==> config.mk <==
export PLATFORM = ihp-sg13g2
export DESIGN_NAME = riscv_operand_stage
export DESIGN_NICKNAME = d
export VERILOG_FILES = /design/src/rtl/riscv_operand_stage_pkg.sv /design/src/rtl/riscv_operand_stage_fwd_resolve.sv /design/src/rtl/riscv_operand_stage.sv
export SDC_FILE = /design/constraint.sdc
export NUM_CORES = 1
export LEC_CHECK = 0
export BUFFER_PORTS_ARGS = -buffer_cell sg13g2_buf_2
export CORE_MARGIN = 20
export CORE_UTILIZATION = 43
export CTS_BUF_LIST = sg13g2_buf_4 sg13g2_buf_8 sg13g2_buf_16
export DETAILED_ROUTE_END_ITERATION = 8
export PLACE_DENSITY = 0.79
export SLEW_MARGIN = 20
export SYNTH_ARGS = -nofsm -noshare
export SYNTH_HDL_FRONTEND = slang
export SYNTH_SLANG_ARGS = --single-unit
==> constraint.sdc <==
create_clock -name clk -period 1.3 [get_ports clk]
set_clock_uncertainty 0.15 [all_clocks]
set_input_delay 0.26 -clock clk [delete_from_list [all_inputs] [get_ports clk]]
set_output_delay 0.26 -clock clk [all_outputs]
set_load 0.01 [all_outputs]
==> src/rtl/riscv_operand_stage_pkg.sv <==
// Shared constants for the operand stage: operand-source selects and fwd_hits counter helpers.
package riscv_constants;

  localparam int unsigned FWD_HITS_W = 16;

  typedef enum logic [1:0] {
    OP1_RS1  = 2'd0,
    OP1_PC   = 2'd1,
    OP1_ZERO = 2'd2
  } op1_sel_e;

  typedef enum logic [1:0] {
    OP2_RS2  = 2'd0,
    OP2_IMM  = 2'd1,
    OP2_FOUR = 2'd2
  } op2_sel_e;

  // Add 0..2 forwarded operands to the hit counter, sticking at all-ones.
  function automatic logic [FWD_HITS_W-1:0] sat_add_hits(input logic [FWD_HITS_W-1:0] cnt,
                                                         input logic [1:0]            inc);
    logic [FWD_HITS_W:0] sum;
    sum = {1'b0, cnt} + (FWD_HITS_W+1)'(inc);
    return sum[FWD_HITS_W] ? '1 : sum[FWD_HITS_W-1:0];
  endfunction

endpackage

==> src/rtl/riscv_operand_stage_fwd_resolve.sv <==
// Forwarding lookup for one source operand: lowest-index (youngest) matching producer wins.
// Forwarding is compiled in only with RISCV_OPERAND_FWD_EN; otherwise the register-file value passes through.
module riscv_fwd_resolve
  import riscv_constants::*;
#(
  parameter int unsigned WORD_LENGTH = 32,
  parameter int unsigned NUM_FWD     = 2,
  parameter int unsigned REG_ADDR_W  = 5
) (
  input  logic [REG_ADDR_W-1:0]               i_rs_addr,
  input  logic [WORD_LENGTH-1:0]              i_rs_data,
  input  logic [NUM_FWD-1:0]                  i_fwd_valid,
  input  logic [NUM_FWD-1:0][REG_ADDR_W-1:0]  i_fwd_rd,
  input  logic [NUM_FWD-1:0][WORD_LENGTH-1:0] i_fwd_data,
  output logic [WORD_LENGTH-1:0]              o_data_c,
  output logic                                o_hit_c
);

`ifdef RISCV_OPERAND_FWD_EN
  // Scan oldest to youngest so the lowest matching index overrides; x0 never forwards.
  always_comb begin
    o_data_c = i_rs_data;
    o_hit_c  = 1'b0;
    for (int i = int'(NUM_FWD) - 1; i >= 0; i--) begin
      if (i_fwd_valid[i] && (i_fwd_rd[i] == i_rs_addr) && (i_rs_addr != '0)) begin
        o_data_c = i_fwd_data[i];
        o_hit_c  = 1'b1;
      end
    end
  end
`else
  logic w_unused;
  assign w_unused = ^{i_rs_addr, i_fwd_valid, i_fwd_rd, i_fwd_data};
  assign o_data_c = i_rs_data;
  assign o_hit_c  = 1'b0;
`endif

endmodule

==> src/rtl/riscv_operand_stage.sv <==
// Operand stage: resolves/selects op1/op2 and registers them behind a valid/ready skid-free slot.
// Optional forwarding and fwd_hits counting via RISCV_OPERAND_FWD_EN (default: disabled, fwd_hits stays 0).
module riscv_operand_stage
  import riscv_constants::*;
#(
  parameter int unsigned WORD_LENGTH = 32,
  parameter int unsigned NUM_FWD     = 2,
  parameter int unsigned REG_ADDR_W  = 5
) (
  input  logic                                clk,
  input  logic                                rst_n,
  input  logic                                in_valid,
  output logic                                in_ready,
  input  op1_sel_e                            op1_sel,
  input  op2_sel_e                            op2_sel,
  input  logic [REG_ADDR_W-1:0]               rs1_addr,
  input  logic [REG_ADDR_W-1:0]               rs2_addr,
  input  logic [WORD_LENGTH-1:0]              rs1_data,
  input  logic [WORD_LENGTH-1:0]              rs2_data,
  input  logic [WORD_LENGTH-1:0]              pc,
  input  logic [WORD_LENGTH-1:0]              imm,
  input  logic [NUM_FWD-1:0]                  fwd_valid,
  input  logic [NUM_FWD-1:0][REG_ADDR_W-1:0]  fwd_rd,
  input  logic [NUM_FWD-1:0][WORD_LENGTH-1:0] fwd_data,
  input  logic                                flush,
  output logic                                out_valid,
  input  logic                                out_ready,
  output logic [WORD_LENGTH-1:0]              op1,
  output logic [WORD_LENGTH-1:0]              op2,
  output logic [FWD_HITS_W-1:0]               fwd_hits
);

  logic                    r_out_valid;
  logic [WORD_LENGTH-1:0]  r_op1;
  logic [WORD_LENGTH-1:0]  r_op2;
  logic [FWD_HITS_W-1:0]   r_fwd_hits;

  logic [WORD_LENGTH-1:0]  w_rs1;
  logic [WORD_LENGTH-1:0]  w_rs2;
  logic                    w_rs1_hit;
  logic                    w_rs2_hit;
  logic [WORD_LENGTH-1:0]  w_op1;
  logic [WORD_LENGTH-1:0]  w_op2;
  logic                    w_op1_fwd;
  logic                    w_op2_fwd;
  logic                    w_load;

  riscv_fwd_resolve #(
    .WORD_LENGTH(WORD_LENGTH), .NUM_FWD(NUM_FWD), .REG_ADDR_W(REG_ADDR_W)
  ) u_rs1_resolve (
    .i_rs_addr  (rs1_addr),
    .i_rs_data  (rs1_data),
    .i_fwd_valid(fwd_valid),
    .i_fwd_rd   (fwd_rd),
    .i_fwd_data (fwd_data),
    .o_data_c   (w_rs1),
    .o_hit_c    (w_rs1_hit)
  );

  riscv_fwd_resolve #(
    .WORD_LENGTH(WORD_LENGTH), .NUM_FWD(NUM_FWD), .REG_ADDR_W(REG_ADDR_W)
  ) u_rs2_resolve (
    .i_rs_addr  (rs2_addr),
    .i_rs_data  (rs2_data),
    .i_fwd_valid(fwd_valid),
    .i_fwd_rd   (fwd_rd),
    .i_fwd_data (fwd_data),
    .o_data_c   (w_rs2),
    .o_hit_c    (w_rs2_hit)
  );

  // Operand muxes; a forward only counts when its register operand is actually selected.
  always_comb begin
    w_op1     = '0;
    w_op1_fwd = 1'b0;
    case (op1_sel)
      OP1_RS1: begin
        w_op1     = w_rs1;
        w_op1_fwd = w_rs1_hit;
      end
      OP1_PC:   w_op1 = pc;
      OP1_ZERO: w_op1 = '0;
      default:  w_op1 = '0;
    endcase
  end

  always_comb begin
    w_op2     = '0;
    w_op2_fwd = 1'b0;
    case (op2_sel)
      OP2_RS2: begin
        w_op2     = w_rs2;
        w_op2_fwd = w_rs2_hit;
      end
      OP2_IMM:  w_op2 = imm;
      OP2_FOUR: w_op2 = WORD_LENGTH'(3'd4);
      default:  w_op2 = '0;
    endcase
  end

  assign in_ready = !r_out_valid || out_ready;
  assign w_load   = in_valid && in_ready && !flush;

  // Flush beats load beats drain; operands only change on a load.
  always_ff @(posedge clk or negedge rst_n) begin
    if (!rst_n) begin
      r_out_valid <= 1'b0;
      r_op1       <= '0;
      r_op2       <= '0;
      r_fwd_hits  <= '0;
    end else if (flush) begin
      r_out_valid <= 1'b0;
    end else if (w_load) begin
      r_out_valid <= 1'b1;
      r_op1       <= w_op1;
      r_op2       <= w_op2;
      r_fwd_hits  <= sat_add_hits(r_fwd_hits, 2'(w_op1_fwd) + 2'(w_op2_fwd));
    end else if (out_ready) begin
      r_out_valid <= 1'b0;
    end
  end

  assign out_valid = r_out_valid;
  assign op1       = r_op1;
  assign op2       = r_op2;
  assign fwd_hits  = r_fwd_hits;

endmodule
-- After elaboration in Yosys (flattened, before gate mapping)
Index checks and enable logic that the tools add are counted.
- output and inout port bits: 82
- input bits: 223
- bits in registers: 65
- word-level logic and storage cells: 21
- bitwise gates (word level): 1
- reduce and logical (&&, ||, !) cells: 9
- multiplexer cells: 5
- equality and inequality tests: 3
- operators by type and width (cell ; number):
    case mux 32 bit (3 select lines) ; 1
    case mux 32 bit (2 select lines) ; 1
    == test 2 x 1 -> 1 bit (second input constant) ; 2
    zero test 2 bit ; 2
    2-to-1 mux 1 bit ; 3
    nonzero test 3 bit ; 1
    == test 2 bit (second input constant) ; 1
    logical AND 1 bit ; 2
    zero test 1 bit ; 2
    AND reduction 2 bit ; 1
    logical OR 1 bit ; 1
    NOT 1 bit ; 1

-- Logic depth before layout (Yosys ltp)
Gate-level depths: netlist of the first run.
- word-level depth: 6
- mapped depth: 5
- mapped depth without buffers: 3

-- Hierarchy
From an unflattened synthesis of the first run, not the netlist that was laid out.
- cell total of the unflattened synthesis: 527
- area total of the unflattened synthesis: 8193.8 um2
- modules (own cells, without submodules) (module ; cells an instance ; sequential area each (um2) ; instances ; area an instance (um2)):
    riscv_operand_stage ; 459 ; 3968.1 ; 1 ; 7700.3
    riscv_fwd_resolve ; 34 ; 0.0 ; 2 ; 246.8

-- Worst setup path before layout of the first run
OpenSTA, ideal clock, no wires.
- path kind: input -> register
- from: input port out_ready
- to: register r_op1[0] (netlist: op1[0])
- data required time: 1.028 ns
- setup slack: 0.243 ns
- arrival: 0.785 ns
- setup time: 0.122 ns
- cell stages on the path: 5
- cell sequence: nand2b_2 > and2_2 > buf_16 > buf_16 > mux2_1
- word-level cells in the longest chain between the ends: 4
- ends and longest elaborated chain (element ; RTL line ; source):
    start: declaration ; riscv_operand_stage.sv:27 ; input logic out_ready,
    logical OR 1 bit ; riscv_operand_stage.sv:101 ; assign in_ready = !r_out_valid || out_ready;
    logical AND 1 bit (2 in a row) ; riscv_operand_stage.sv:102 ; assign w_load = in_valid && in_ready && !flush;
    AND reduction 2 bit (no line) ; -- ;
    end signal: assignment ; riscv_operand_stage.sv:115 ; r_op1 <= w_op1;
    end: declaration ; riscv_operand_stage.sv:34 ; logic [WORD_LENGTH-1:0] r_op1;
Every way passes these cells.
A chain may end at the register's enable or synchronous reset.

-- Worst setup path after layout of the first run
- from: input port op1_sel[1]
- to: register r_op1[6] (netlist: op1[6])
- word-level cells in the longest chain between the ends: 2
- ends and longest elaborated chain (element ; RTL line ; source):
    start: declaration ; riscv_operand_stage.sv:14 ; input op1_sel_e op1_sel,
    == test 2 x 1 -> 1 bit or zero test 2 bit (tied branches) ; -- ;
    case mux 32 bit (2 select lines) (*) ; riscv_operand_stage.sv:76 ; case (op1_sel)
Every way passes the cells marked *; elsewhere a longest branch is shown, timed or not.

==> results of run 1 <==
==> stage by stage <==
| step | util [%] | hold slack (ps) |
|---|---|---|
| after floorplan | - | 163 |
| after global placement | 57.8 | 158 |
| after detailed placement | 57.8 | 160 |
| after CTS | 77.2 | -36.4 |
| after global routing | 76.9 | 16.0 |
| final | 76.9 | -6.41 |
==> metal layers <==
metal	GRT usage (%)	up-vias	part of all wire, %
Metal3	16.3	243	43
Metal2	29.1	1960	50
Metal1	-	2032	-
Metal4	1.28	2	7.0
Metal5	0	-	0.039
==> flip-flops by register name (all words and copies together) (netlist names) <==
| name | flops |
|---|---|
| op1 | 32 |
| op2 | 32 |
| out_valid | 1 |
==> repair_timing <==
item / CTS / global route
endpoints found under the hold margin: 68 / 0
hold buffers: 128 / 0
resized for setup: 0 / 1
endpoints found under the setup margin: 0 / 9
setup buffers: 0 / 1
==> synthesized netlist by cell type (4+ instances only) <==
cell type / number / share of area, %
nand2_1: 63 / 6.9
dfrbpq_1: 65 / 48
a21oi_1: 65 / 8.9
buf_16: 7 / 4.8
mux2_1: 60 / 16
mux2_2: 4 / 1.2
buf_1: 24 / 2.6
buf_2: 14 / 1.9
nand2b_1: 64 / 8.7
==> critical path, cell delays in order <==
cell and delay (ps):
dlygate4sd3_1 360, buf_2 100, buf_2 120, a21oi_1 90, dlygate4sd3_1 410, mux2_1 120
==> final cells by class <==
type,instances,area [sq um]
sequential,65,3180
inverter,1,5.44
tie,16,116
timing repair buffer,390,4560
fill,546,3450
multi-input combinational,260,2840
clock inverter,15,81.6
clock buffer,17,740
==> final timing paths <==
check | start | to | slack [ps] | cells after the start
max in group asynchronous | rst_n | op2[28] | 390 | 3
min in group asynchronous | rst_n | op2[30] | 310 | 2
worst min register to register | op2[8] | op2[8] | 170 | 1
worst max-delay path | op1_sel[1] | op1[6] | 10 | 6
worst max register to register | out_valid | op1[5] | 80 | 6
worst min-delay path | rs1_data[4] | op1[4] | -6 | 4
==> where the power goes <==
| part | switching [W] | internal (W) |
|---|---|---|
| Combinational | 0.000486 | 0.000747 |
| Sequential | 0.0000995 | 0.00306 |
| Clock | 0.000756 | 0.00191 |
==> cell families after synthesis <==
family | Yosys count
AND/OR/NAND/NOR | 131
AO/OA/AOI/OAI | 65
flip-flops | 65
multiplexers | 64
buffers and inverters | 46
other | 1
==> results_dict.tcl, run 1 <==
set metrics [dict create \
    outcome "finished, violations left" \
    violations "negative hold slack, max-fanout violations" \
    num_vias 4237 \
    synthSimpleGateAreaFrac_pct 16.2 \
    drv_fanout 1 \
    wl_per_cell_microns 30.3 \
    area_growth_pct 73.2 \
    num_antenna_cells 0 \
    synth_compound_area_share_pct 8.86 \
    fin_tns_setup_ps 0 \
    synth_comb_area_leader "multiplexers" \
    clkSinkCount 65 \
    wl_metal4_microns 1630 \
    slew-limit-headroom_pct 87.2 \
    start_kind "primary input" \
    worstMarginPinSlew_ps 320 \
    finalSetupViolCount 0 \
    metal2Wirelength_microns 11600 \
    grt_overflow 0 \
    dr.pass1.iters 5 \
    synth_warnings 1 \
    ys_types 15 \
    layout_common_cells "216 x buf_2, 125 x dlygate4sd3_1, 65 x a21oi_1, 65 x dfrbpq_1, 64 x nand2b_1" \
    cts_tree "built" \
    grt_pass1_vias 4230 \
    yosysSeqAreaShare_pct 47.8 \
    gp_congestion 0.593 \
    antenna_left 0 \
    nets 974 \
    dp_slack_ps 44.1 \
    io_buffers 202 \
    post_drt_via_cell_ratio 5.55 \
    synth_xor_area_share_pct 0 \
    antenna_found_initial 0 \
    dpl.hpwl_microns 14200 \
    ios 305 \
    finalHoldWorstSlack_ps -6.41 \
    core_sq_um 15000 \
    rows 32 \
    worstPathArrival_ps 1460 \
    fp.dieH_microns 164 \
    p_per_area_nw_per_um2 612 \
    fmax_mhz 778 \
    drc 0 \
    synthMuxAreaShare_pct 17.6 \
    clk_pin_slew_ps 30 \
    finalHoldViolCount 2 \
    layout-drive-gt1-share_pct 33.1 \
    initial_core_util_pct 44.4 \
    final_common_cell "buf_2" \
    hold_class "primary input to register" \
    synth-seq-cells 65 \
    drv_cap 0 \
    setup_slack_ps 14.8 \
    finalPower_w 0.00706 \
    dieArea_sq_um 27000 \
    period_share_pct 98.9 \
    grtUsageTotal_pct 11.3 \
    dp_cells 606 \
    clockRootBuffer "buf_4" \
    cts_made_buffers 17 \
    syn_inst 372 \
    grt_max_degree 17 \
    min_period_ps 1290 \
    path_max_fanout 8 \
    end_kind "register" \
    route.metal3.wl_microns 9940 \
    drt-total-wl_microns 23200 \
    fin_area_sq_um 11500 \
    timing.final.max_slew_violations 0 \
    layout.cells.non_filler 764 \
    rsz0062_at_grt "false" \
    taps 0 \
    post_dp_cell_area_sq_um 8650 \
    die_x_microns 164 \
    htree_levels 4 \
    synth-main-ff-cell "dfrbpq_1" \
    drtIter0Drc 329 \
    grt_pass1_wl_microns 33100 \
    worstPathRequired_ps 1470 \
    synthesis.area_sq_um 6660 \
    syn_avg_cell_area_sq_um 17.9 \
    p_leak_nw 356 \
    critPathKind "primary input to register" \
    clk_latency_ps 450 \
    clockBufferDepth 2 \
    irDropWorstVdd_uv 18400 \
]
No activity file was read; power rests on OpenSTA's default activity.
==> inputs of run 2 (changes only) <==
--- a/config.mk
+++ b/config.mk
@@ -11,6 +11,7 @@
 export CTS_BUF_LIST = sg13g2_buf_4 sg13g2_buf_8 sg13g2_buf_16
 export DETAILED_ROUTE_END_ITERATION = 8
 export PLACE_DENSITY = 0.79
+export RECOVER_POWER = 100
 export SLEW_MARGIN = 20
 export SYNTH_ARGS = -nofsm -noshare
 export SYNTH_HDL_FRONTEND = slang
==> constraint.sdc (replaced) <==
create_clock -name clk -period 1.2 [get_ports clk]
set_clock_uncertainty 0.15 [all_clocks]
set_input_delay 0.24 -clock clk [delete_from_list [all_inputs] [get_ports clk]]
set_output_delay 0.24 -clock clk [all_outputs]
set_load 0.01 [all_outputs]
==> run 2 against run 1 <==
- first-iteration DRC count is 30% lower
- the run ends with max-fanout violations, negative setup slack unresolved
- total power is 9.1% higher
- setup slack lost 35 ps
- die area unchanged
- sequential power grew 8.5%
- final cell count stayed put
- critical path depth stayed put
- hold slack gained 110 ps
- critical endpoint is now op1[5]
==> results_dict.tcl, run 2 (synthesis results as in run 1) <==
set metrics [dict create \
    setup_slack_ps -20.1 \
    core_sq_um 15000 \
    min_period_ps 1220 \
    taps 0 \
    drv_cap 0 \
    io_buffers 202 \
    power.share.switching_pct 19.3 \
    worstMarginPinSlew_ps 325 \
    drc 0 \
    post_dp_cell_area_sq_um 8670 \
    htree_levels 4 \
    rrSetupSlack_ps 80 \
    initial_core_util_pct 44.4 \
    grt_max_degree 17 \
    nets 974 \
    dp_cells 600 \
    post_drt_via_cell_ratio 5.61 \
    num_antenna_cells 0 \
    finalPower_w 0.00770 \
    r2r_start "out_valid" \
    period_share_pct 102 \
    clk_latency_ps 450 \
    p_per_area_nw_per_um2 664 \
    nFillCells 534 \
    rows 32 \
    metal4_usage_pct 1.16 \
    grtUsagemetal3_pct 16.5 \
    clockRootBuffer "buf_4" \
    num_vias 4285 \
    use_metal2_pct 29.9 \
    grt_pass1_vias 4228 \
    grtUsageTotal_pct 11.5 \
    p_leak_nw 356 \
    finalHoldWorstSlack_ps 101 \
    slew-limit-headroom_pct 87.1 \
    whs_path_depth 4 \
    hp-start "op1_sel[0]" \
    end_kind "register" \
    drtIter0Drc 230 \
    final_common_cell "buf_2" \
    critPathKind "primary input to register" \
    dieArea_sq_um 27000 \
    max_stage_delay_ps 370 \
    crit_chain "dlygate4sd3_1 -> buf_2 -> nor2b_1 -> and2_2 -> buf_2 -> mux2_1" \
    p_int_w 0.00621 \
    gp_congestion 0.591 \
    grt_overflow 0 \
    outcome "finished, violations left" \
    cts_tree "built" \
    antenna_left 0 \
    finalHoldViolCount 0 \
    p_sw_w 0.00149 \
    start_kind "primary input" \
    rr_worst_depth 4 \
    worstPathArrival_ps 1400 \
    drv_fanout 1 \
    dp_slack_ps -33.0 \
    p_clk_share_pct 37.8 \
    clockBufferDepth 2 \
    rsz0062_at_grt "true" \
    clkSinkCount 65 \
    cts_made_buffers 17 \
    layout_common_cells "210 x buf_2, 131 x dlygate4sd3_1, 65 x a21oi_1, 64 x nand2b_1" \
    irDropWorstVdd_uv 19600 \
    timing.final.max_slew_violations 0 \
    fin_area_sq_um 11600 \
    wl_per_cell_microns 31.3 \
    hold_class "primary input to register" \
    grt-busiest-layer "Metal2" \
    clk_pin_slew_ps 30 \
    grt_pass1_wl_microns 33300 \
    critical-path-slowest-cell "dlygate4sd3_1" \
    worstHoldEndpoint "op1[18]" \
    crit_path_frequent_cell "buf_2" \
    area_growth_pct 74.3 \
    dr.pass1.iters 5 \
    ios 305 \
    path_max_fanout 8 \
    worstPathRequired_ps 1380 \
    r2r-end "op1[5]" \
    layout-drive-gt1-share_pct 32.1 \
    die_x_microns 164 \
    dpl.hpwl_microns 14300 \
    drt-total-wl_microns 23900 \
    finalSetupViolCount 13 \
    fmax_mhz 820 \
    fp.dieH_microns 164 \
    seq_power_share_pct 44.5 \
    antenna_found_initial 0 \
    layout.cells.non_filler 764 \
    violations "max-fanout violations, negative setup slack" \
    comb_power_share_pct 17.6 \
]
## run 2: changes by cell type in the layout (fill, tap and decap cells not counted)
cell and delta:
buf_1 +4, buf_2 -6, buf_16 +3, buf_4 -3
buf_8 -4, dfrbpq_2 +2, dlygate4sd3_1 +6, dfrbpq_1 -2
## run 2: per-stage QoR
step | utilization, % | TNS, ps
final | 77.4 | -74.2
after global routing | 77.4 | -169
after CTS | 77.2 | -8.24
after detailed placement | 57.9 | -776
after global placement | 57.9 | -9.56
after floorplan | - | 0
## run 2: timing repair
action | CTS | global route
resized for setup | 1 | 2
hold buffers | 127 | 5
endpoints found under the setup margin | 1 | 5
endpoints found under the hold margin | 73 | 3
setup buffers | 1 | 1
## run 2: cell type report
class	instances	area [sq um]	area share [%]
multi-input combinational	260	2840	24.5
timing repair buffer	390	4630	39.9
tie	16	116	1.00
clock buffer	17	740	6.38
sequential	65	3190	27.5
clock inverter	15	81.6	0.704
inverter	1	5.44	0.0469
## run 2: worst max-delay path, delay by kind of cell
| family | cells | cell delay (ps) |
|---|---|---|
| buf+inv | 3 | 660 |
| simple gates | 2 | 280 |
| mux | 1 | 210 |
## run 2: layer usage
metal	wire, microns	part of all wire [%]
Metal2	12000	50
Metal3	9980	42
Metal5	28	0.12
Metal4	1900	7.9
## run 2: how the worst max path moves through the flow
stage,end,slack (ps),startpoint,cells past startpoint
after floorplan,op1[0],160,out_ready,5
after global placement,op1[5],-4,in_valid,5
after detailed placement,op1[15],-30,in_valid,5
after CTS,out_valid,-7,out_valid,2
after global routing,in_ready,-50,out_valid,2
final,op1[5],-20,flush,6
## run 2: power by group through the flow
stage	logic [W]	registers (W)	clock network (W)
floorplan	0.000447	0.00349	0
global placement	0.000998	0.00343	0
detailed placement	0.00102	0.00344	0
CTS	0.00129	0.00342	0.00292
global route	0.00144	0.00345	0.00305
finish	0.00136	0.00343	0.00291
==> inputs of run 3 (changes only) <==
--- a/config.mk
+++ b/config.mk
@@ -6,11 +6,12 @@
 export NUM_CORES = 1
 export LEC_CHECK = 0
 export BUFFER_PORTS_ARGS = -buffer_cell sg13g2_buf_2
-export CORE_MARGIN = 20
-export CORE_UTILIZATION = 43
+export CELL_PAD_IN_SITES_DETAIL_PLACEMENT = 1
+export CELL_PAD_IN_SITES_GLOBAL_PLACEMENT = 1
+export CORE_UTILIZATION = 31
 export CTS_BUF_LIST = sg13g2_buf_4 sg13g2_buf_8 sg13g2_buf_16
 export DETAILED_ROUTE_END_ITERATION = 8
-export PLACE_DENSITY = 0.79
+export PLACE_DENSITY = 0.78
 export RECOVER_POWER = 100
 export SLEW_MARGIN = 20
 export SYNTH_ARGS = -nofsm -noshare
==> run 3 against run 2 <==
- the flow finishes with violations (max-fanout violations)
- total power fell by 6.3%
- routed wire length fell by 24%
- first-iteration DRC count fell by 57%
- critical path depth fell by 1
- via count fell by 23%
- critical path type is now register to register
- critical endpoint is now op1[15]
- largest cell class is now registers
- highest routed layer is now Metal4
==> results_dict.tcl, run 3 (synthesis results as in run 1) <==
set metrics [dict create \
    outcome "finished, violations left" \
    violations "max-fanout violations" \
    worstMarginPinSlew_ps 240 \
    drv_cap 0 \
    p_leak_nw 732 \
    antenna_left 0 \
    worstPathArrival_ps 1130 \
    fin_area_sq_um 9380 \
    clkSinkCount 65 \
    post_drt_via_cell_ratio 5.19 \
    grt_max_degree 17 \
    dpl.hpwl_microns 15400 \
    cts_made_buffers 17 \
    drt-total-wl_microns 18100 \
    period_share_pct 92.5 \
    rsz0062_at_grt "false" \
    metal2Wirelength_microns 8680 \
    layout.cells.non_filler 634 \
    clk_latency_ps 290 \
    ios 305 \
    dr.pass1.iters 4 \
    clockRootBuffer "buf_8" \
    route.metal3.wl_microns 9370 \
    finalHoldWorstSlack_ps 76.3 \
    irDropWorstVdd_uv 7720 \
    cts_tree "built" \
    drv_fanout 1 \
    wl_metal4_microns 63 \
    area_growth_pct 40.9 \
    grt_overflow 0 \
    top_layer "Metal4" \
    clockBufferDepth 2 \
    postCtsSetupBuffers 0 \
    regArea_sq_um 3180 \
    rows 38 \
    fp.dieH_microns 182 \
    p_per_area_nw_per_um2 769 \
    num_antenna_cells 0 \
    fmax_mhz 901 \
    drtIter0Drc 100 \
    min_period_ps 1110 \
    slew-limit-headroom_pct 90.4 \
    gp_congestion 0.598 \
    multi_input_area_sq_um 2840 \
    core_sq_um 21000 \
    dieArea_sq_um 32900 \
    worstPathRequired_ps 1220 \
    initial_core_util_pct 31.8 \
    final_common_cell "buf_2" \
    io_buffers 202 \
    hold_class "primary input to register" \
    post_cts_resized 0 \
    timing.final.max_slew_violations 0 \
    layout_common_cells "141 x buf_2, 101 x buf_1, 65 x a21oi_1, 65 x dfrbpq_1, 64 x nand2b_1" \
    die_x_microns 182 \
    grt_pass1_vias 3699 \
    end_kind "register" \
    grtUsageTotal_pct 7.40 \
    post_dp_cell_area_sq_um 8720 \
    num_vias 3291 \
    taps 0 \
    layout-drive-gt1-share_pct 28.2 \
    clk_pin_slew_ps 30 \
    dp_cells 600 \
    nets 844 \
    nFillCells 1502 \
    finalHoldViolCount 0 \
    finalSetupViolCount 0 \
    antenna_found_initial 0 \
    fin_tns_setup_ps 0 \
    htree_levels 4 \
    drc 0 \
    wl_per_cell_microns 28.6 \
    grt_pass1_wl_microns 27000 \
    path_max_fanout 8 \
    start_kind "register" \
    critPathKind "register to register" \
]
==> run 3: cell count changes in the layout (fill, tap and decap cells not counted), sizes merged <==
| cell | previous run | this run |
|---|---|---|
| dlygate4sd3 | 131 | 2 |
| buf | 276 | 275 |
==> run 3: worst paths after layout <==
path | from | to | slack (ps) | cells past startpoint
min reg2reg | op1[28] | op1[28] | 160 | 1
max in group asynchronous | rst_n | op2[1] | 200 | 3
min in group asynchronous | rst_n | op1[14] | 160 | 1
max | out_valid | op1[15] | 90 | 5
min | rs2_data[2] | op2[2] | 80 | 4
max reg2reg | out_valid | op1[15] | 90 | 5
==> run 3: what timing repair did <==
action,CTS,global route
endpoints found under the setup margin,0,0
endpoints found under the hold margin,1,0
hold buffers,2,0
==> run 3: area by class of cell <==
| cell class | instances | area share (%) |
|---|---|---|
| sequential | 65 | 34.0 |
| multi-input combinational | 260 | 30.3 |
| timing repair buffer | 260 | 25.6 |
| clock buffer | 17 | 7.99 |
| tie | 16 | 1.24 |
| clock inverter | 15 | 0.871 |
| inverter | 1 | 0.0580 |
==> run 3: routing by layer <==
layer,vias up,GRT usage (%)
Metal2,1504,16.2
Metal3,14,13.6
Metal1,1773,-
Metal5,-,0
Metal4,0,0
==> run 3: worst max-delay path: stages (launching register included) <==
cell	delay [ps]
dfrbpq_1	200
nand2b_2	60
and2_1	140
buf_8	110
buf_1	130
mux2_2	200
==> run 3: power by group <==
part / switching, W / internal (W)
logic: 0.000442 / 0.000520
registers: 0.0000907 / 0.00332
clock network: 0.000809 / 0.00203
total: 0.00134 / 0.00587
==> run 3: metrics by stage <==
step                power (W)  setup slack (ps)  util [%]
global route          0.00749              44.6      44.7
finish                0.00721              90.2      44.7
global placement      0.00446              20.2      41.6
CTS                   0.00737               109      45.7
floorplan             0.00393               163         -
detailed placement    0.00449             -10.0      41.6
